===== src/rtl/softmax_norm_seq_pkg.sv =====
// Shared types and defaults for the softmax normalisation sequencer.
package softmax_pkg;

    localparam int SM_DATA_WIDTH = 8;
    localparam int SM_DEPTH      = 4;
    localparam int SM_CMP_W      = 32;

    typedef enum logic [0:0] {
        LOAD    = 1'b0,
        COMPUTE = 1'b1
    } state_t;

    // Signed-max decision: true when cand should replace cur as the running maximum.
    // Callers sign-extend their operands to SM_CMP_W bits.
    function automatic logic is_new_max(input logic signed [SM_CMP_W-1:0] cand,
                                        input logic signed [SM_CMP_W-1:0] cur);
        return cand > cur;
    endfunction

endpackage


===== src/rtl/softmax_norm_seq_sub_sub_add.sv =====
// Three-operand normaliser datapath: result = (-num1) + (-num2) + num3, wrapping.
module sub_sub_add #(
    parameter int DATA_WIDTH = 8
) (
    input  logic [DATA_WIDTH-1:0] num1,
    input  logic [DATA_WIDTH-1:0] num2,
    input  logic [DATA_WIDTH-1:0] num3,
    output logic [DATA_WIDTH-1:0] result
);

    assign result = (-num1) + (-num2) + num3;

endmodule


===== src/rtl/softmax_norm_seq.sv =====
// Two-phase pseudo-softmax sequencer: buffer a vector and track its max, then
// stream x_i - max - offset through the shared sub_sub_add datapath.
module softmax_norm_seq
    import softmax_pkg::*;
#(
    parameter int DATA_WIDTH = SM_DATA_WIDTH,
    parameter int DEPTH      = SM_DEPTH
) (
    input  logic                  clk,
    input  logic                  rst_n,
    input  logic                  flush,
    input  logic [DATA_WIDTH-1:0] cfg_offset,
    input  logic                  in_valid,
    output logic                  in_ready,
    input  logic [DATA_WIDTH-1:0] in_data,
    output logic                  out_valid,
    input  logic                  out_ready,
    output logic [DATA_WIDTH-1:0] out_data,
    output logic                  out_last,
    output logic                  busy
);

    localparam int               IDX_W    = $clog2(DEPTH);
    localparam logic [IDX_W-1:0] LAST_IDX = IDX_W'(DEPTH - 1);

    state_t                r_state;
    logic [IDX_W-1:0]      r_wr_idx;
    logic [IDX_W-1:0]      r_rd_idx;
    logic [DATA_WIDTH-1:0] r_max;
    logic [DATA_WIDTH-1:0] r_offset;
    logic [DATA_WIDTH-1:0] r_buf [DEPTH];
    logic [DATA_WIDTH-1:0] r_out_data;
    logic                  r_out_valid;
    logic                  r_out_last;

    logic                  w_accept;
    logic                  w_out_load;
    logic                  w_take_max;
    logic [DATA_WIDTH-1:0] w_result;

    assign in_ready   = (r_state == LOAD);
    assign w_accept   = in_valid & in_ready;
    assign w_out_load = (r_state == COMPUTE) & (~r_out_valid | out_ready);
    assign w_take_max = is_new_max(SM_CMP_W'(signed'(in_data)), SM_CMP_W'(signed'(r_max)));

    sub_sub_add #(
        .DATA_WIDTH(DATA_WIDTH)
    ) u_ssa (
        .num1  (r_max),
        .num2  (r_offset),
        .num3  (r_buf[r_rd_idx]),
        .result(w_result)
    );

    // Buffer holds data only; its contents after reset are irrelevant.
    always_ff @(posedge clk) begin
        if (!flush && w_accept) begin
            r_buf[r_wr_idx] <= in_data;
        end
    end

    always_ff @(posedge clk or negedge rst_n) begin
        if (!rst_n) begin
            r_state     <= LOAD;
            r_wr_idx    <= '0;
            r_rd_idx    <= '0;
            r_max       <= '0;
            r_offset    <= '0;
            r_out_data  <= '0;
            r_out_valid <= 1'b0;
            r_out_last  <= 1'b0;
        end else if (flush) begin
            r_state     <= LOAD;
            r_wr_idx    <= '0;
            r_rd_idx    <= '0;
            r_out_valid <= 1'b0;
            r_out_last  <= 1'b0;
        end else begin
            case (r_state)
                LOAD: begin
                    // A result left over from the previous vector may drain here.
                    if (r_out_valid && out_ready) begin
                        r_out_valid <= 1'b0;
                    end
                    if (w_accept) begin
                        if (r_wr_idx == '0) begin
                            r_max    <= in_data;
                            r_offset <= cfg_offset;
                        end else if (w_take_max) begin
                            r_max <= in_data;
                        end
                        if (r_wr_idx == LAST_IDX) begin
                            r_wr_idx <= '0;
                            r_state  <= COMPUTE;
                        end else begin
                            r_wr_idx <= r_wr_idx + 1'b1;
                        end
                    end
                end
                COMPUTE: begin
                    if (w_out_load) begin
                        r_out_data  <= w_result;
                        r_out_valid <= 1'b1;
                        r_out_last  <= (r_rd_idx == LAST_IDX);
                        if (r_rd_idx == LAST_IDX) begin
                            r_rd_idx <= '0;
                            r_state  <= LOAD;
                        end else begin
                            r_rd_idx <= r_rd_idx + 1'b1;
                        end
                    end
                end
                default: r_state <= LOAD;
            endcase
        end
    end

    assign out_valid = r_out_valid;
    assign out_data  = r_out_data;
    assign out_last  = r_out_last;
    assign busy      = (r_state == COMPUTE) | r_out_valid;

endmodule

===== config.mk =====
export PLATFORM = asap7
export DESIGN_NAME = softmax_norm_seq
export DESIGN_NICKNAME = d
export VERILOG_FILES = /design/src/rtl/softmax_norm_seq_pkg.sv /design/src/rtl/softmax_norm_seq_sub_sub_add.sv /design/src/rtl/softmax_norm_seq.sv
export SDC_FILE = /design/constraint.sdc
export NUM_CORES = 1
export LEC_CHECK = 0
export BUFFER_PORTS_ARGS = -buffer_cell BUFx2_ASAP7_75t_R
export CAP_MARGIN = 25
export CORE_MARGIN = 3
export CORE_UTILIZATION = 60
export CORNER = BC
export CTS_BUF_LIST = BUFx4_ASAP7_75t_R BUFx8_ASAP7_75t_R
export CTS_CLUSTER_DIAMETER = 15
export DETAILED_ROUTE_END_ITERATION = 16
export PLACE_DENSITY = 0.85
export SLEW_MARGIN = 30
export SYNTH_ARGS = -nofsm -noshare
export SYNTH_HDL_FRONTEND = slang
export SYNTH_SLANG_ARGS = --single-unit

===== constraint.sdc =====
# times in ps, capacitances in fF
create_clock -name clk -period 500 [get_ports clk]
set_clock_uncertainty 20 [all_clocks]
set_input_delay 100 -clock clk [delete_from_list [all_inputs] [get_ports clk]]
set_output_delay 100 -clock clk [all_outputs]
set_load 1 [all_outputs]

Word-level counts from Yosys, hierarchy flattened
Memory sizes are Yosys's and may differ from the RTL's.
Index checks and enable logic that the tools add are counted.
Operators by class
  $add $sub $neg: 6
  magnitude comparators: 1
  eq/ne operators: 5
  mux-type cells: 25
  bitwise logic cells: 7
  reduce and logical (&&, ||, !) cells: 14
Operators by type and width (count)
  8-bit adder: 2
  2-bit 2-to-1 mux: 8
  8-bit 2-to-1 mux: 2
  8-bit negation: 2
  1-bit 2-to-1 mux: 13
  8-bit > comparator: 1
  4-bit AND reduction: 2
  2-bit nonzero test: 4
  3-bit by 2-bit inequality test with 1-bit output (second input constant): 2
  2-bit AND reduction: 3
  2-bit by 1-bit adder with 2-bit output (second input constant): 2
  2-bit equality test (second input constant): 2
  1-bit one-hot mux with 2 select lines: 2
  1-bit inverter: 3
  3-bit AND reduction: 1
  1-bit bitwise AND: 2
  1-bit logical AND: 2
  2-bit logical NOT: 1
  2-bit inequality test (second input constant): 1
  1-bit bitwise OR: 2
  1-bit logical NOT: 1
Storage, ports and cells
  flip-flop bits (word level): 31
  bits in writable memories: 32
  bits of input ports: 21
  output and inout port bits: 12
  word-level logic and storage cells: 67
  memories kept: 1
Memories
  r_buf: words 4, bits a word 8, read ports 1, clocked after memory_dff 0, wr ports 1, RTL line softmax_norm_seq.sv:31  | logic [DATA_WIDTH-1:0] r_buf [DEPTH];

Logic depth before layout (Yosys ltp)
Gate-level depths: netlist of the first run.
  depth after elaboration: 6
  mapped depth: 13
  gate-level depth less buffers: 11

Hierarchy
Synthesis of the first run repeated with hierarchy kept, for this count alone.
Second synthesis, totals
  cell total of the unflattened synthesis: 403
  area, all modules: 52.794 µm²
Modules (own cells, without submodules)
  softmax_norm_seq: instances 1, cells an instance 337, area an instance 45.154 µm², seq. area each 21.083 µm²
  sub_sub_add: instances 1, cells an instance 66, area an instance 7.640 µm², seq. area each 0.000 µm²

Least setup slack after synthesis of the first run
Ideal clock, no wire load.
  kind: register to register
  start point: register r_rd_idx[0]
  end point: register r_out_data[7], in the netlist out_data[7]
  setup time: 14.8 ps
  arrival: 331.0 ps
  data required time: 465.2 ps
  slack: 134.2 ps
  stages on the path, launching flop included: 13
  path buffers: 2
  period minus slack after synthesis: 365.8 ps
  cells stage by stage: DFFASRHQNx1 BUFx3 BUFx2 NAND2x1 OA211x2 AO21x1 FAx1 INVx1 AO21x1 AOI221x1 OAI22x1 AO211x2 OA211x2
Between the ends
  longest elaborated chain between the ends: 2
Ends and longest elaborated chain
  start, declared: RTL line softmax_norm_seq.sv:28  | logic [IDX_W-1:0] r_rd_idx;
  start signal, assigned: RTL line softmax_norm_seq.sv:109  | r_rd_idx <= r_rd_idx + 1'b1;
  memory 4 x 8 bit
  8-bit adder: RTL line softmax_norm_seq_sub_sub_add.sv:11  | assign result = (-num1) + (-num2) + num3;
  end signal, assigned: RTL line softmax_norm_seq.sv:102  | r_out_data <= w_result;
  end, declared: RTL line softmax_norm_seq.sv:32  | logic [DATA_WIDTH-1:0] r_out_data;
No other way between the ends.
A chain may end at the register's enable or synchronous reset.

Worst setup path after layout of the first run
Same ends and word-level chain as after synthesis.

==> results.md, run 1 <==
* Die H at 15.2 um
* DR DRC count at 0
* Total grt overflow at 0
* Critical Path Max Stage Delay at 85 ps
* Seq/Total Area, Yosys at 41.6%
* CP bufs+invs at 2
* Diodes inserted at 0
* Dpl cell area at 55.1 um^2
* Crit-path max FO at 18
* Max clock buf depth at 2
* Wirelength per Cell at 1.82 um
* Cell type with the highest aggregate area in the netlist: DFFASRHQNx1
* Hold_buf cts at 0
* Die area at 231 um^2
* Number of global-route vias before repair at 2982
* WS Path Type: flip-flop to flip-flop
* Area taken by flip-flops and latches at 21.1 um^2
* IO Count at 33
* CTS tree: built
* Synth cell types at 39
* Least-Margin Pin Slew at 135 ps
* P_leak at 31.7 nW
* Most used DFF post-synth: DFFHQNx1
* Final core occ at 69.6%
* H-tree levels at 3
* Worst-Skew Late Latency at 46 ps
* Total track usage at 4.93%
* CP required at 512 ps
* Fin crit period at 410 ps
* Synthesized cell area at 50.6 um^2
* Worst path cell trace: INVx1 > OAI21x1 > AO21x1 > FAx1 > INVx1 > AND2x2 > AOI221x1 > OAI22x1 > AO211x2 > OA211x2
* Syn_area_per_cell at 0.137 um^2
* Yosys warnings at 1
* Core ar. at 81.3 um^2
* Initial Util at 62.3%
* Max-slew violation count at 0
* Place WS at 96.6 ps
* Fillers at 431
* Hold Path Class: flip-flop to flip-flop
* Top post-synthesis cells by count: NAND2x1 (43), INVx1 (39), DFFHQNx1 (32)
* Final #Nets at 456
* Fin. Hold Viols at 0
* Design area at 56.6 um^2
* PD cells at 16100 mW/mm^2
* RD Place Congestion at 0.544
* Largest net degree at the start of global routing at 37
* Routed Antenna Nets at 0
* Final WS setup at 90.0 ps
* Num Clock Sinks at 63
* Synth Instances at 369
* # port buffers at 32
* Clock slew seen by the registers of the worst setup and hold paths at 16 ps
* Run status: finished, final reports clean
* Crit share post-route at 82.0%
* Cell row count at 33
* First-pass GRT wire length at 1470 um
* Clock root cell: BUFx4
* TNS Setup at 0 ps
* Top cells by area, synth: DFFASRHQNx1 (23%), DFFHQNx1 (18%), NAND2x1 (7.4%)
* Clock buffers created by TritonCTS at 9
* Post-synth top area share at 23.2%
* Crit. End Element: flip-flop
* RSZ-0062 raised after global routing: no
* CP max-delay cell: DFFASRHQNx1
* Fraction of layout instances using a drive strength above 1 at 35.8%
* Async SR Flop Fraction at 49.2%
* Fmax achieved at 2.44 GHz
* VDD IR max at 4.52 mV
* Slew margin rel. at 57.7%
* DR vias at 3258
* Post-CTS sizing at 0
* Cell repeated most along the worst path: INVx1
* Final Total Pwr at 0.912 mW
* TritonRoute pass-1 iters at 2
* Setup bufs post-CTS at 0
* WL final at 910 um
* Yosys reg bits at 63
* Max Cap Viol at 0
* Delay-heaviest family, CP: compound AO/OA/AOI/OAI gates
* Vias/cell at 6.53
* Detailed placement HPWL at 696 um
* Area of the multi-input gates at 26.5 um^2
* Chip Width at 15.2 um
* Most frequent cell after synthesis: NAND2x1
* Final setup viols at 0
* Initial DRC Count at 105
* CP Data Arrival Time at 422 ps
* Layout area overhead at 11.8%
* Worst setup SP type: flip-flop
## cells by family (layout without fill, tap and decap cells)
group                      after synthesis  in the layout  share of synthesized area, %
adders and majority gates               13             13                          4.38
and+or+nand+nor                        118            118                          21.3
xor gates and xnor gates                13             13                          4.15
other                                    1             31                        0.0864
buffers and inverters                   56             90                          5.96
AOI/OAI and AO/OA                      105            105                          22.5
DFF                                     63             63                          41.6
## final timing paths
| path | startpoint | to | slack [ps] | depth (start not counted) |
|---|---|---|---|---|
| hold / removal | r_buf[1][2] | r_buf[1][2] | 25 | 2 |
| min in group asynchronous | rst_n | out_data[5] | 51 | 1 |
| setup reg to reg | r_rd_idx[0] | out_data[7] | 90 | 10 |
| hold reg to reg | r_buf[1][2] | r_buf[1][2] | 25 | 2 |
| max in group asynchronous | rst_n | r_max[3] | 390 | 1 |
| setup / recovery | r_rd_idx[0] | out_data[7] | 90 | 10 |
## layout by cell type (no fill, tap or decap), types with 3 or more instances in the layout
cell         count
DFFASRHQNx1     31
BUFx4           10
AO21x1          29
FAx1             7
AND2x2          11
OAI21x1          9
BUFx2           32
INVx2            3
AOI21x1          4
OR3x1           10
MAJx2            6
AND3x1          12
AO21x2           8
OA21x2          30
OR2x2           17
XNOR2x2          8
XOR2x2           4
OA211x2         13
TIEHIx1         31
INVx1           41
DFFHQNx1        32
NAND2x1         43
NOR2x1          20
## report_power, final
part | internal (mW) | switching [mW]
combinational | 0.256 | 0.204
sequential | 0.267 | 0.0556
clock | 0.0602 | 0.0686
total | 0.584 | 0.328
## flip-flops by register name (all words and copies together), names as in the netlist
name / cells
r_buf: 32
r_rd_idx: 2
out_data: 8
out_last: 1
r_max: 8
r_wr_idx: 2
r_offset: 8
out_valid: 1
r_state: 1
## metrics by stage
stage	hold slack (ps)	std cells
after floorplan	23.0	399
after global placement	24.6	483
after detailed placement	24.7	483
after CTS	25.1	499
after global routing	26.0	499
final	25.2	499
## cell type report
type / count / area share (%)
multi-input cells: 249 / 46.8
flip-flops and latches: 63 / 37.3
repair buffers: 33 / 4.28
well taps: 66 / 3.40
inverters: 41 / 3.22
tie cells: 31 / 2.40
clock buffers: 11 / 2.11
clock inverters: 5 / 0.541
## layer usage
layer | up-vias | part of all wire [%] | wire length, um | global-route usage (%)
M5 | 0 | 5.3 | 48 | 2.61
M6 | 0 | 0 | 0 | 0
M7 | - | 0 | 0 | 0
M4 | 29 | 7.0 | 64 | 1.16
M2 | 1782 | 40 | 365 | 11.0
M1 | 1293 | - | - | -
M3 | 154 | 47 | 432 | 9.27
## tightest hold or removal path: stages, from the launching register on
cell	delay, ps
DFFHQNx1	39
NAND2x1	7
OA21x2	12
(Power assumes the default switching activity.)
==> run 2, diff against run 1 <==
--- a/config.mk
+++ b/config.mk
@@ -8,12 +8,12 @@
 export BUFFER_PORTS_ARGS = -buffer_cell BUFx2_ASAP7_75t_R
 export CAP_MARGIN = 25
 export CORE_MARGIN = 3
-export CORE_UTILIZATION = 60
+export CORE_UTILIZATION = 56
 export CORNER = BC
 export CTS_BUF_LIST = BUFx4_ASAP7_75t_R BUFx8_ASAP7_75t_R
 export CTS_CLUSTER_DIAMETER = 15
 export DETAILED_ROUTE_END_ITERATION = 16
-export PLACE_DENSITY = 0.85
+export PLACE_DENSITY = 0.83
 export SLEW_MARGIN = 30
 export SYNTH_ARGS = -nofsm -noshare
 export SYNTH_HDL_FRONTEND = slang
==> constraint.sdc (replaced) <==
# times in ps, capacitances in fF
create_clock -name clk -period 350 [get_ports clk]
set_clock_uncertainty 20 [all_clocks]
set_input_delay 70 -clock clk [delete_from_list [all_inputs] [get_ports clk]]
set_output_delay 70 -clock clk [all_outputs]
set_load 1 [all_outputs]
==> run 2 against run 1 <==
  * Routed wire length increased by 0.44%
  * Highest routed layer unchanged
  * Sequential power increased by 42%
  * Flip-flop and latch count is the same
  * Via count up 1.8%
  * Sequential share of layout area down 0.52 points
  * Critical endpoint unchanged
  * Combinational power increased by 47%
  * Register-to-register slack worse by 80 ps
  * Global-route usage fell by 0.34 points
  * Count of clock-buffer cells in the layout down 1
  * Hold slack lost 10 ps
  * Critical path depth is the same
  * Cell count grew 2.0%
==> results.md, run 2 (synthesis results as in run 1) <==
* Crit. End Element: flip-flop
* RD Place Congestion at 0.547 (+0.64%)
* Total grt overflow at 0 (unchanged)
* Final WS setup at 9.83 ps (-80.1 ps)
* Hold Path Depth at 2 (unchanged)
* Number of stages on the worst setup path at 10 (unchanged)
* P_leak at 32.6 nW (+2.8%)
* Vias/cell at 6.52 (-0.19%)
* Fin crit period at 340 ps (-69.9 ps)
* Initial DRC Count at 80 (-24%)
* WL final at 914 um (+0.44%)
* Max reg flops at 32 (unchanged)
* Num Clock Sinks at 63 (unchanged)
* Run status: finished, final reports clean
* Crit-path max FO at 15 (-3)
* Commonest non-fill, non-tap cell in the layout: NAND2x1
* Hold Path Class: input port to flip-flop
* Final core occ at 66.2% (-3.4 points)
* Layout area overhead at 13.4%
* Delay-heaviest family, CP: compound AO/OA/AOI/OAI gates
* Slew margin rel. at 66.4% (+8.7 points)
* Final #Nets at 464 (+1.8%)
* Cell row count at 34 (+3.0%)
* Least-Margin Pin Slew at 107 ps (-27.8 ps)
* TritonRoute pass-1 iters at 3 (+1)
* PD cells at 23000 mW/mm^2 (+43%)
* Initial Util at 58.4% (-3.9 points)
* Max Cap Viol at 0 (unchanged)
* Die area at 240 um^2 (+4.3%)
* First-pass GRT wire length at 1450 um (-1.4%)
* Clock buffers created by TritonCTS at 9 (unchanged)
* IO Count at 33 (unchanged)
* Chip Width at 15.5 um (+2.1%)
* Core ar. at 86.8 um^2 (+6.7%)
* Clock slew seen by the registers of the worst setup and hold paths at 16 ps (about the same)
* H-tree levels at 3 (unchanged)
* Max-slew violation count at 0 (unchanged)
* CP Data Arrival Time at 353 ps (-68 ps)
* Clock root cell: BUFx4
* Fin. Hold Viols at 0 (unchanged)
* CP max-delay cell: FAx1
* Place WS at -0.335 ps (-96.9 ps)
* Fillers at 451 (+4.6%)
* Max clock buf depth at 2 (unchanged)
* Wirelength per Cell at 1.80 um (-1.5%)
* CTS tree: built
* Die H at 15.5 um (+2.1%)
* CP bufs+invs at 1 (-1)
* # port buffers at 32 (unchanged)
* Cell repeated most along the worst path: OA211x2
* Diodes inserted at 0 (unchanged)
* Fraction of layout instances using a drive strength above 1 at 37.4% (+1.6 points)
* VDD IR max at 7.53 mV (+67%)
* Largest Register: r_buf
* Number of global-route vias before repair at 3047 (+2.2%)
* Detailed placement HPWL at 702 um (+0.91%)
* Largest net degree at the start of global routing at 32 (-14%)
* Worst setup SP type: flip-flop
* WS Path Type: flip-flop to flip-flop
* DR vias at 3317 (+1.8%)
* DR DRC count at 0 (unchanged)
* Fmax achieved at 2.94 GHz (+21%)
* Critical Path Max Stage Delay at 55 ps (-30 ps)
* Worst-Skew Late Latency at 46 ps (about the same)
* Worst path cell trace: BUFx3 > NAND2x1 > OA211x2 > AO21x1 > FAx1 > XOR2x2 > AND2x2 > AND3x1 > AO211x2 > OA211x2
* RSZ-0062 raised after global routing: no
* Total track usage at 4.59% (-0.34 points)
* R2R depth at 10 (unchanged)
* Final setup viols at 0 (unchanged)
* CP required at 363 ps (-148 ps)
* Commonest non-fill, non-tap cells in the layout: NAND2x1 (43), INVx1 (39), BUFx2 (32), DFFHQNx1 (32)
* Crit share post-route at 97.2% (+15 points)
* Routed Antenna Nets at 0 (unchanged)
==> run 2: cell count changes in the layout (fill, tap and decap cells not counted), sizes merged <==
cell	change
INV	+1
BUF	+7
==> run 2: metal layers <==
metal	up-vias	global-route usage [%]	wire length, um
M3	197	8.47	418
M1	1309	-	-
M4	33	1.30	90
M2	1778	10.4	358
M7	-	0	0
M5	0	2.19	47
M6	0	0	0
==> run 2: area by class of cell <==
type / count / area, um^2 / share of cell area (%)
clock buffers: 10 / 1.02 / 1.78
clock inverters: 6 / 0.467 / 0.813
inverters: 41 / 1.82 / 3.18
multi-input cells: 249 / 26.5 / 46.1
flip-flops and latches: 63 / 21.1 / 36.7
well taps: 68 / 1.98 / 3.46
tie cells: 31 / 1.36 / 2.36
repair buffers: 41 / 3.18 / 5.54
==> run 2: where the power goes <==
| part | leakage [nW] | internal [mW] | switching, mW |
|---|---|---|---|
| Clock | 1.09 | 0.0773 | 0.107 |
| Sequential | 8.09 | 0.382 | 0.0773 |
| Combinational | 23.4 | 0.381 | 0.297 |
==> run 2: final timing paths <==
path                          startpoint          end  slack (ps)
max                          r_rd_idx[0]  out_data[7]          10
min                        cfg_offset[2]  r_offset[2]          15
max reg2reg                  r_rd_idx[0]  out_data[7]          10
min reg2reg                  r_buf[1][3]  r_buf[1][3]          24
max in group asynchronous          rst_n  r_offset[6]         271
min in group asynchronous          rst_n  out_data[4]          19
==> run 2: what timing repair did <==
action,CTS,global route
pin swaps,0,2
cloned,0,0
resized for setup,0,0
hold buffers,0,0
setup endpoints to repair,1,1
setup buffers,1,2
==> run 2: metrics by stage <==
stage               setup TNS, ps  instances  hold slack, ps  power (mW)  instance area (um^2)
floorplan                   -2.13        399            23.0        1.05                  52.0
global placement                0        490            24.0        1.12                  55.6
detailed placement         -0.335        490            23.8        1.13                  55.6
CTS                             0        507            14.2        1.32                  57.2
global route                    0        509            12.9        1.37                  57.4
finish                          0        509            14.9        1.32                  57.4
==> run 3, diff against run 2 <==
--- a/config.mk
+++ b/config.mk
@@ -11,10 +11,12 @@
 export CORE_UTILIZATION = 56
 export CORNER = BC
 export CTS_BUF_LIST = BUFx4_ASAP7_75t_R BUFx8_ASAP7_75t_R
-export CTS_CLUSTER_DIAMETER = 15
 export DETAILED_ROUTE_END_ITERATION = 16
 export PLACE_DENSITY = 0.83
+export SKIP_CTS_REPAIR_TIMING = 1
 export SLEW_MARGIN = 30
 export SYNTH_ARGS = -nofsm -noshare
 export SYNTH_HDL_FRONTEND = slang
+export SYNTH_HIERARCHICAL = 1
+export SYNTH_MINIMUM_KEEP_SIZE = 0
 export SYNTH_SLANG_ARGS = --single-unit
==> run 3 against run 2 <==
  * Sequential power decreased by 6.8%
  * Core utilization is 0.36 points higher
  * Design area up 5.9%
  * Setup slack got worse by 9.0 ps
  * Count of clock-buffer cells in the layout stayed put
  * Clock power is 8% higher
  * Die area grew 2.6%
  * Combinational power increased by 22%
  * First-iteration DRC count decreased by 24%
  * Non-clock buffer count rose by 17
  * Area after synthesis is 4.3% higher
  * Flip-flop and latch count stayed put
  * Critical endpoint is now out_data[6]
==> results.md, run 3 <==
* Seq/Total Area, Yosys at 39.9% (-1.7 points)
* Yosys reg bits at 63 (unchanged)
* Most frequent cell after synthesis: INVx1
* WHS at 14.9 ps (-0.00910 ps)
* Crit share post-route at 99.8% (+2.6 points)
* Detailed placement HPWL at 739 um (+5.2%)
* Fin. Hold Viols at 0 (unchanged)
* Final #Nets at 508 (+9.5%)
* CP required at 372 ps (+9 ps)
* Routed Antenna Nets at 0 (unchanged)
* Wirelength per Cell at 1.78 um (-0.86%)
* Run status: finished, final reports clean
* VDD IR max at 8.75 mV (+16%)
* Max Cap Viol at 0 (unchanged)
* Cell type with the highest aggregate area in the netlist: DFFASRHQNx1
* PD cells at 23900 mW/mm^2 (+3.8%)
* RD Place Congestion at 0.546 (-0.35%)
* Die area at 247 um^2 (+2.6%)
* TritonRoute pass-1 iters at 2 (-1)
* RSZ-0062 raised after global routing: yes
* Largest net degree at the start of global routing at 32 (unchanged)
* First-pass GRT wire length at 1550 um (+6.8%)
* Syn_area_per_cell at 0.131 um^2 (-4.5%)
* Crit-path max FO at 8 (-7)
* Most used DFF post-synth: DFFHQNx1
* Slew margin rel. at 67.0% (+0.59 points)
* IO Count at 33 (unchanged)
* Largest Register: r_buf
* Post-synth top area share at 22.3% (-0.96 points)
* DR DRC count at 0 (unchanged)
* Worst-Skew Late Latency at 47 ps (about the same)
* Final setup viols at 0 (unchanged)
* Num Clock Sinks at 63 (unchanged)
* Fin crit period at 349 ps (+9.02 ps)
* Number of global-route vias before repair at 3279 (+7.6%)
* Async SR Flop Fraction at 49.2% (unchanged)
* Core ar. at 91.3 um^2 (+5.3%)
* Total track usage at 4.76% (+0.18 points)
* Clock buffers created by TritonCTS at 9 (unchanged)
* # port buffers at 32 (unchanged)
* Worst R2R Start: r_rd_idx[1]
* H-tree levels at 3 (unchanged)
* Setup crit start: r_rd_idx[1]
* Max-slew violation count at 0 (unchanged)
* Cell row count at 35 (+2.9%)
* WL final at 988 um (+8.1%)
* Commonest non-fill, non-tap cell in the layout: INVx1
* Synth Instances at 403 (+9.2%)
* Layout area overhead at 15.1%
* Fraction of layout instances using a drive strength above 1 at 40.6% (+3.2 points)
* Yosys warnings at 33 (+32)
* DR vias at 3595 (+8.4%)
* Synth cell types at 42 (+7.7%)
* Clock slew seen by the registers of the worst setup and hold paths at 17 ps (about the same)
* Max reg flops at 32 (unchanged)
* Worst setup SP type: flip-flop
* Max clock buf depth at 2 (unchanged)
* CP Data Arrival Time at 371 ps (+18 ps)
* WS Path Type: flip-flop to flip-flop
* Hold_sp: cfg_offset[6]
* Total grt overflow at 0 (unchanged)
* Top post-synthesis cells by count: INVx1 (61), AO21x1 (44), NAND2x1 (37)
* Least-Margin Pin Slew at 106 ps (-1.90 ps)
* Die H at 15.7 um (+1.3%)
* Final Total Pwr at 1.45 mW (+9.9%)
* Vias/cell at 6.48 (-0.60%)
* R2r setup slk at 0.8 ps (-9 ps)
* Commonest non-fill, non-tap cells in the layout: INVx1 (61), AO21x1 (44), NAND2x1 (36), OA21x2 (36), BUFx2 (33)
* Top cells by area, synth: DFFASRHQNx1 (22%), DFFHQNx1 (18%), AO21x1 (7.3%)
* Diodes inserted at 0 (unchanged)
* Initial DRC Count at 61 (-24%)
* Synthesized cell area at 52.8 um^2 (+4.3%)
* Fmax achieved at 2.86 GHz (-2.6%)
* Chip Width at 15.7 um (+1.3%)
* Initial Util at 57.8% (-0.56 points)
* CTS tree: built
* P_leak at 36.3 nW (+11%)
* Hold Path Class: input port to flip-flop
* Crit. End Element: flip-flop
* Clock root cell: BUFx4
run 3: logic make-up after synthesis:
| kind of cell | share of synthesized area [%] |
|---|---|
| compound gates | 22.5 |
| xor+xnor | 5.80 |
| fa+ha+maj | 3.70 |
| buf+inv | 8.70 |
| flops | 39.9 |
| other cells | 0.0829 |
| simple gates | 19.3 |
run 3: path summary, 6_finish.rpt:
path                          endpoint  cells after the start
max in group asynchronous     r_max[5]                      1
min reg2reg                   out_last                      1
max                        out_data[6]                     16
min                        r_offset[6]                      2
min in group asynchronous  out_data[4]                      1
max reg2reg                out_data[6]                     16
run 3: worst max-delay path, stage by stage, from the launching register on:
cell and delay, ps:
DFFASRHQNx1 47, BUFx6f 20, BUFx12f 14, NAND2x2 6, OA211x2 20, AO21x1 12, INVx1 9, FAx1 21
INVx1 19, FAx1 24, INVx1 11, MAJx2 22, MAJx2 26, OR4x2 29, AND4x2 14, AND2x2 14
AO21x1 16
run 3: power breakdown:
group          total [mW]  switching (mW)  internal [mW]
clock               0.199           0.114         0.0855
combinational       0.825           0.340          0.486
sequential          0.428          0.0582          0.369
run 3: layer usage:
layer / vias up / GRT usage [%] / routed length, um
M1: 1415 / - / -
M2: 1957 / 10.6 / 389
M3: 192 / 9.20 / 474
M4: 29 / 1.53 / 84
M5: 2 / 1.81 / 38
M6: 0 / 0 / 0
M7: - / 0 / 0
run 3: cell type report:
cell class,instances,area (um^2)
Sequential cell,63,21.1
Inverter,61,2.67
Clock buffer,10,1.09
Multi-Input combinational cell,256,27.1
Tie cell,31,1.36
Clock inverter,6,0.539
Timing Repair Buffer,58,4.84
Fill cell,479,30.6
Tap cell,70,2.04
run 3: metrics by stage:
| stage | area (um^2) | worst slack [ps] | instances | util (%) | TNS [ps] |
|---|---|---|---|---|---|
| finish | 60.8 | 0.814 | 555 | 66.5 | 0 |
| global route | 60.8 | -8.58 | 555 | 66.5 | -16.9 |
| CTS | 59.4 | -19.3 | 541 | 65.0 | -52.1 |
| detailed placement | 57.7 | -15.2 | 525 | 63.2 | -37.8 |
| global placement | 57.7 | -8.88 | 525 | 63.2 | -17.6 |
| floorplan | 54.2 | -10.6 | 433 | - | -23.5 |
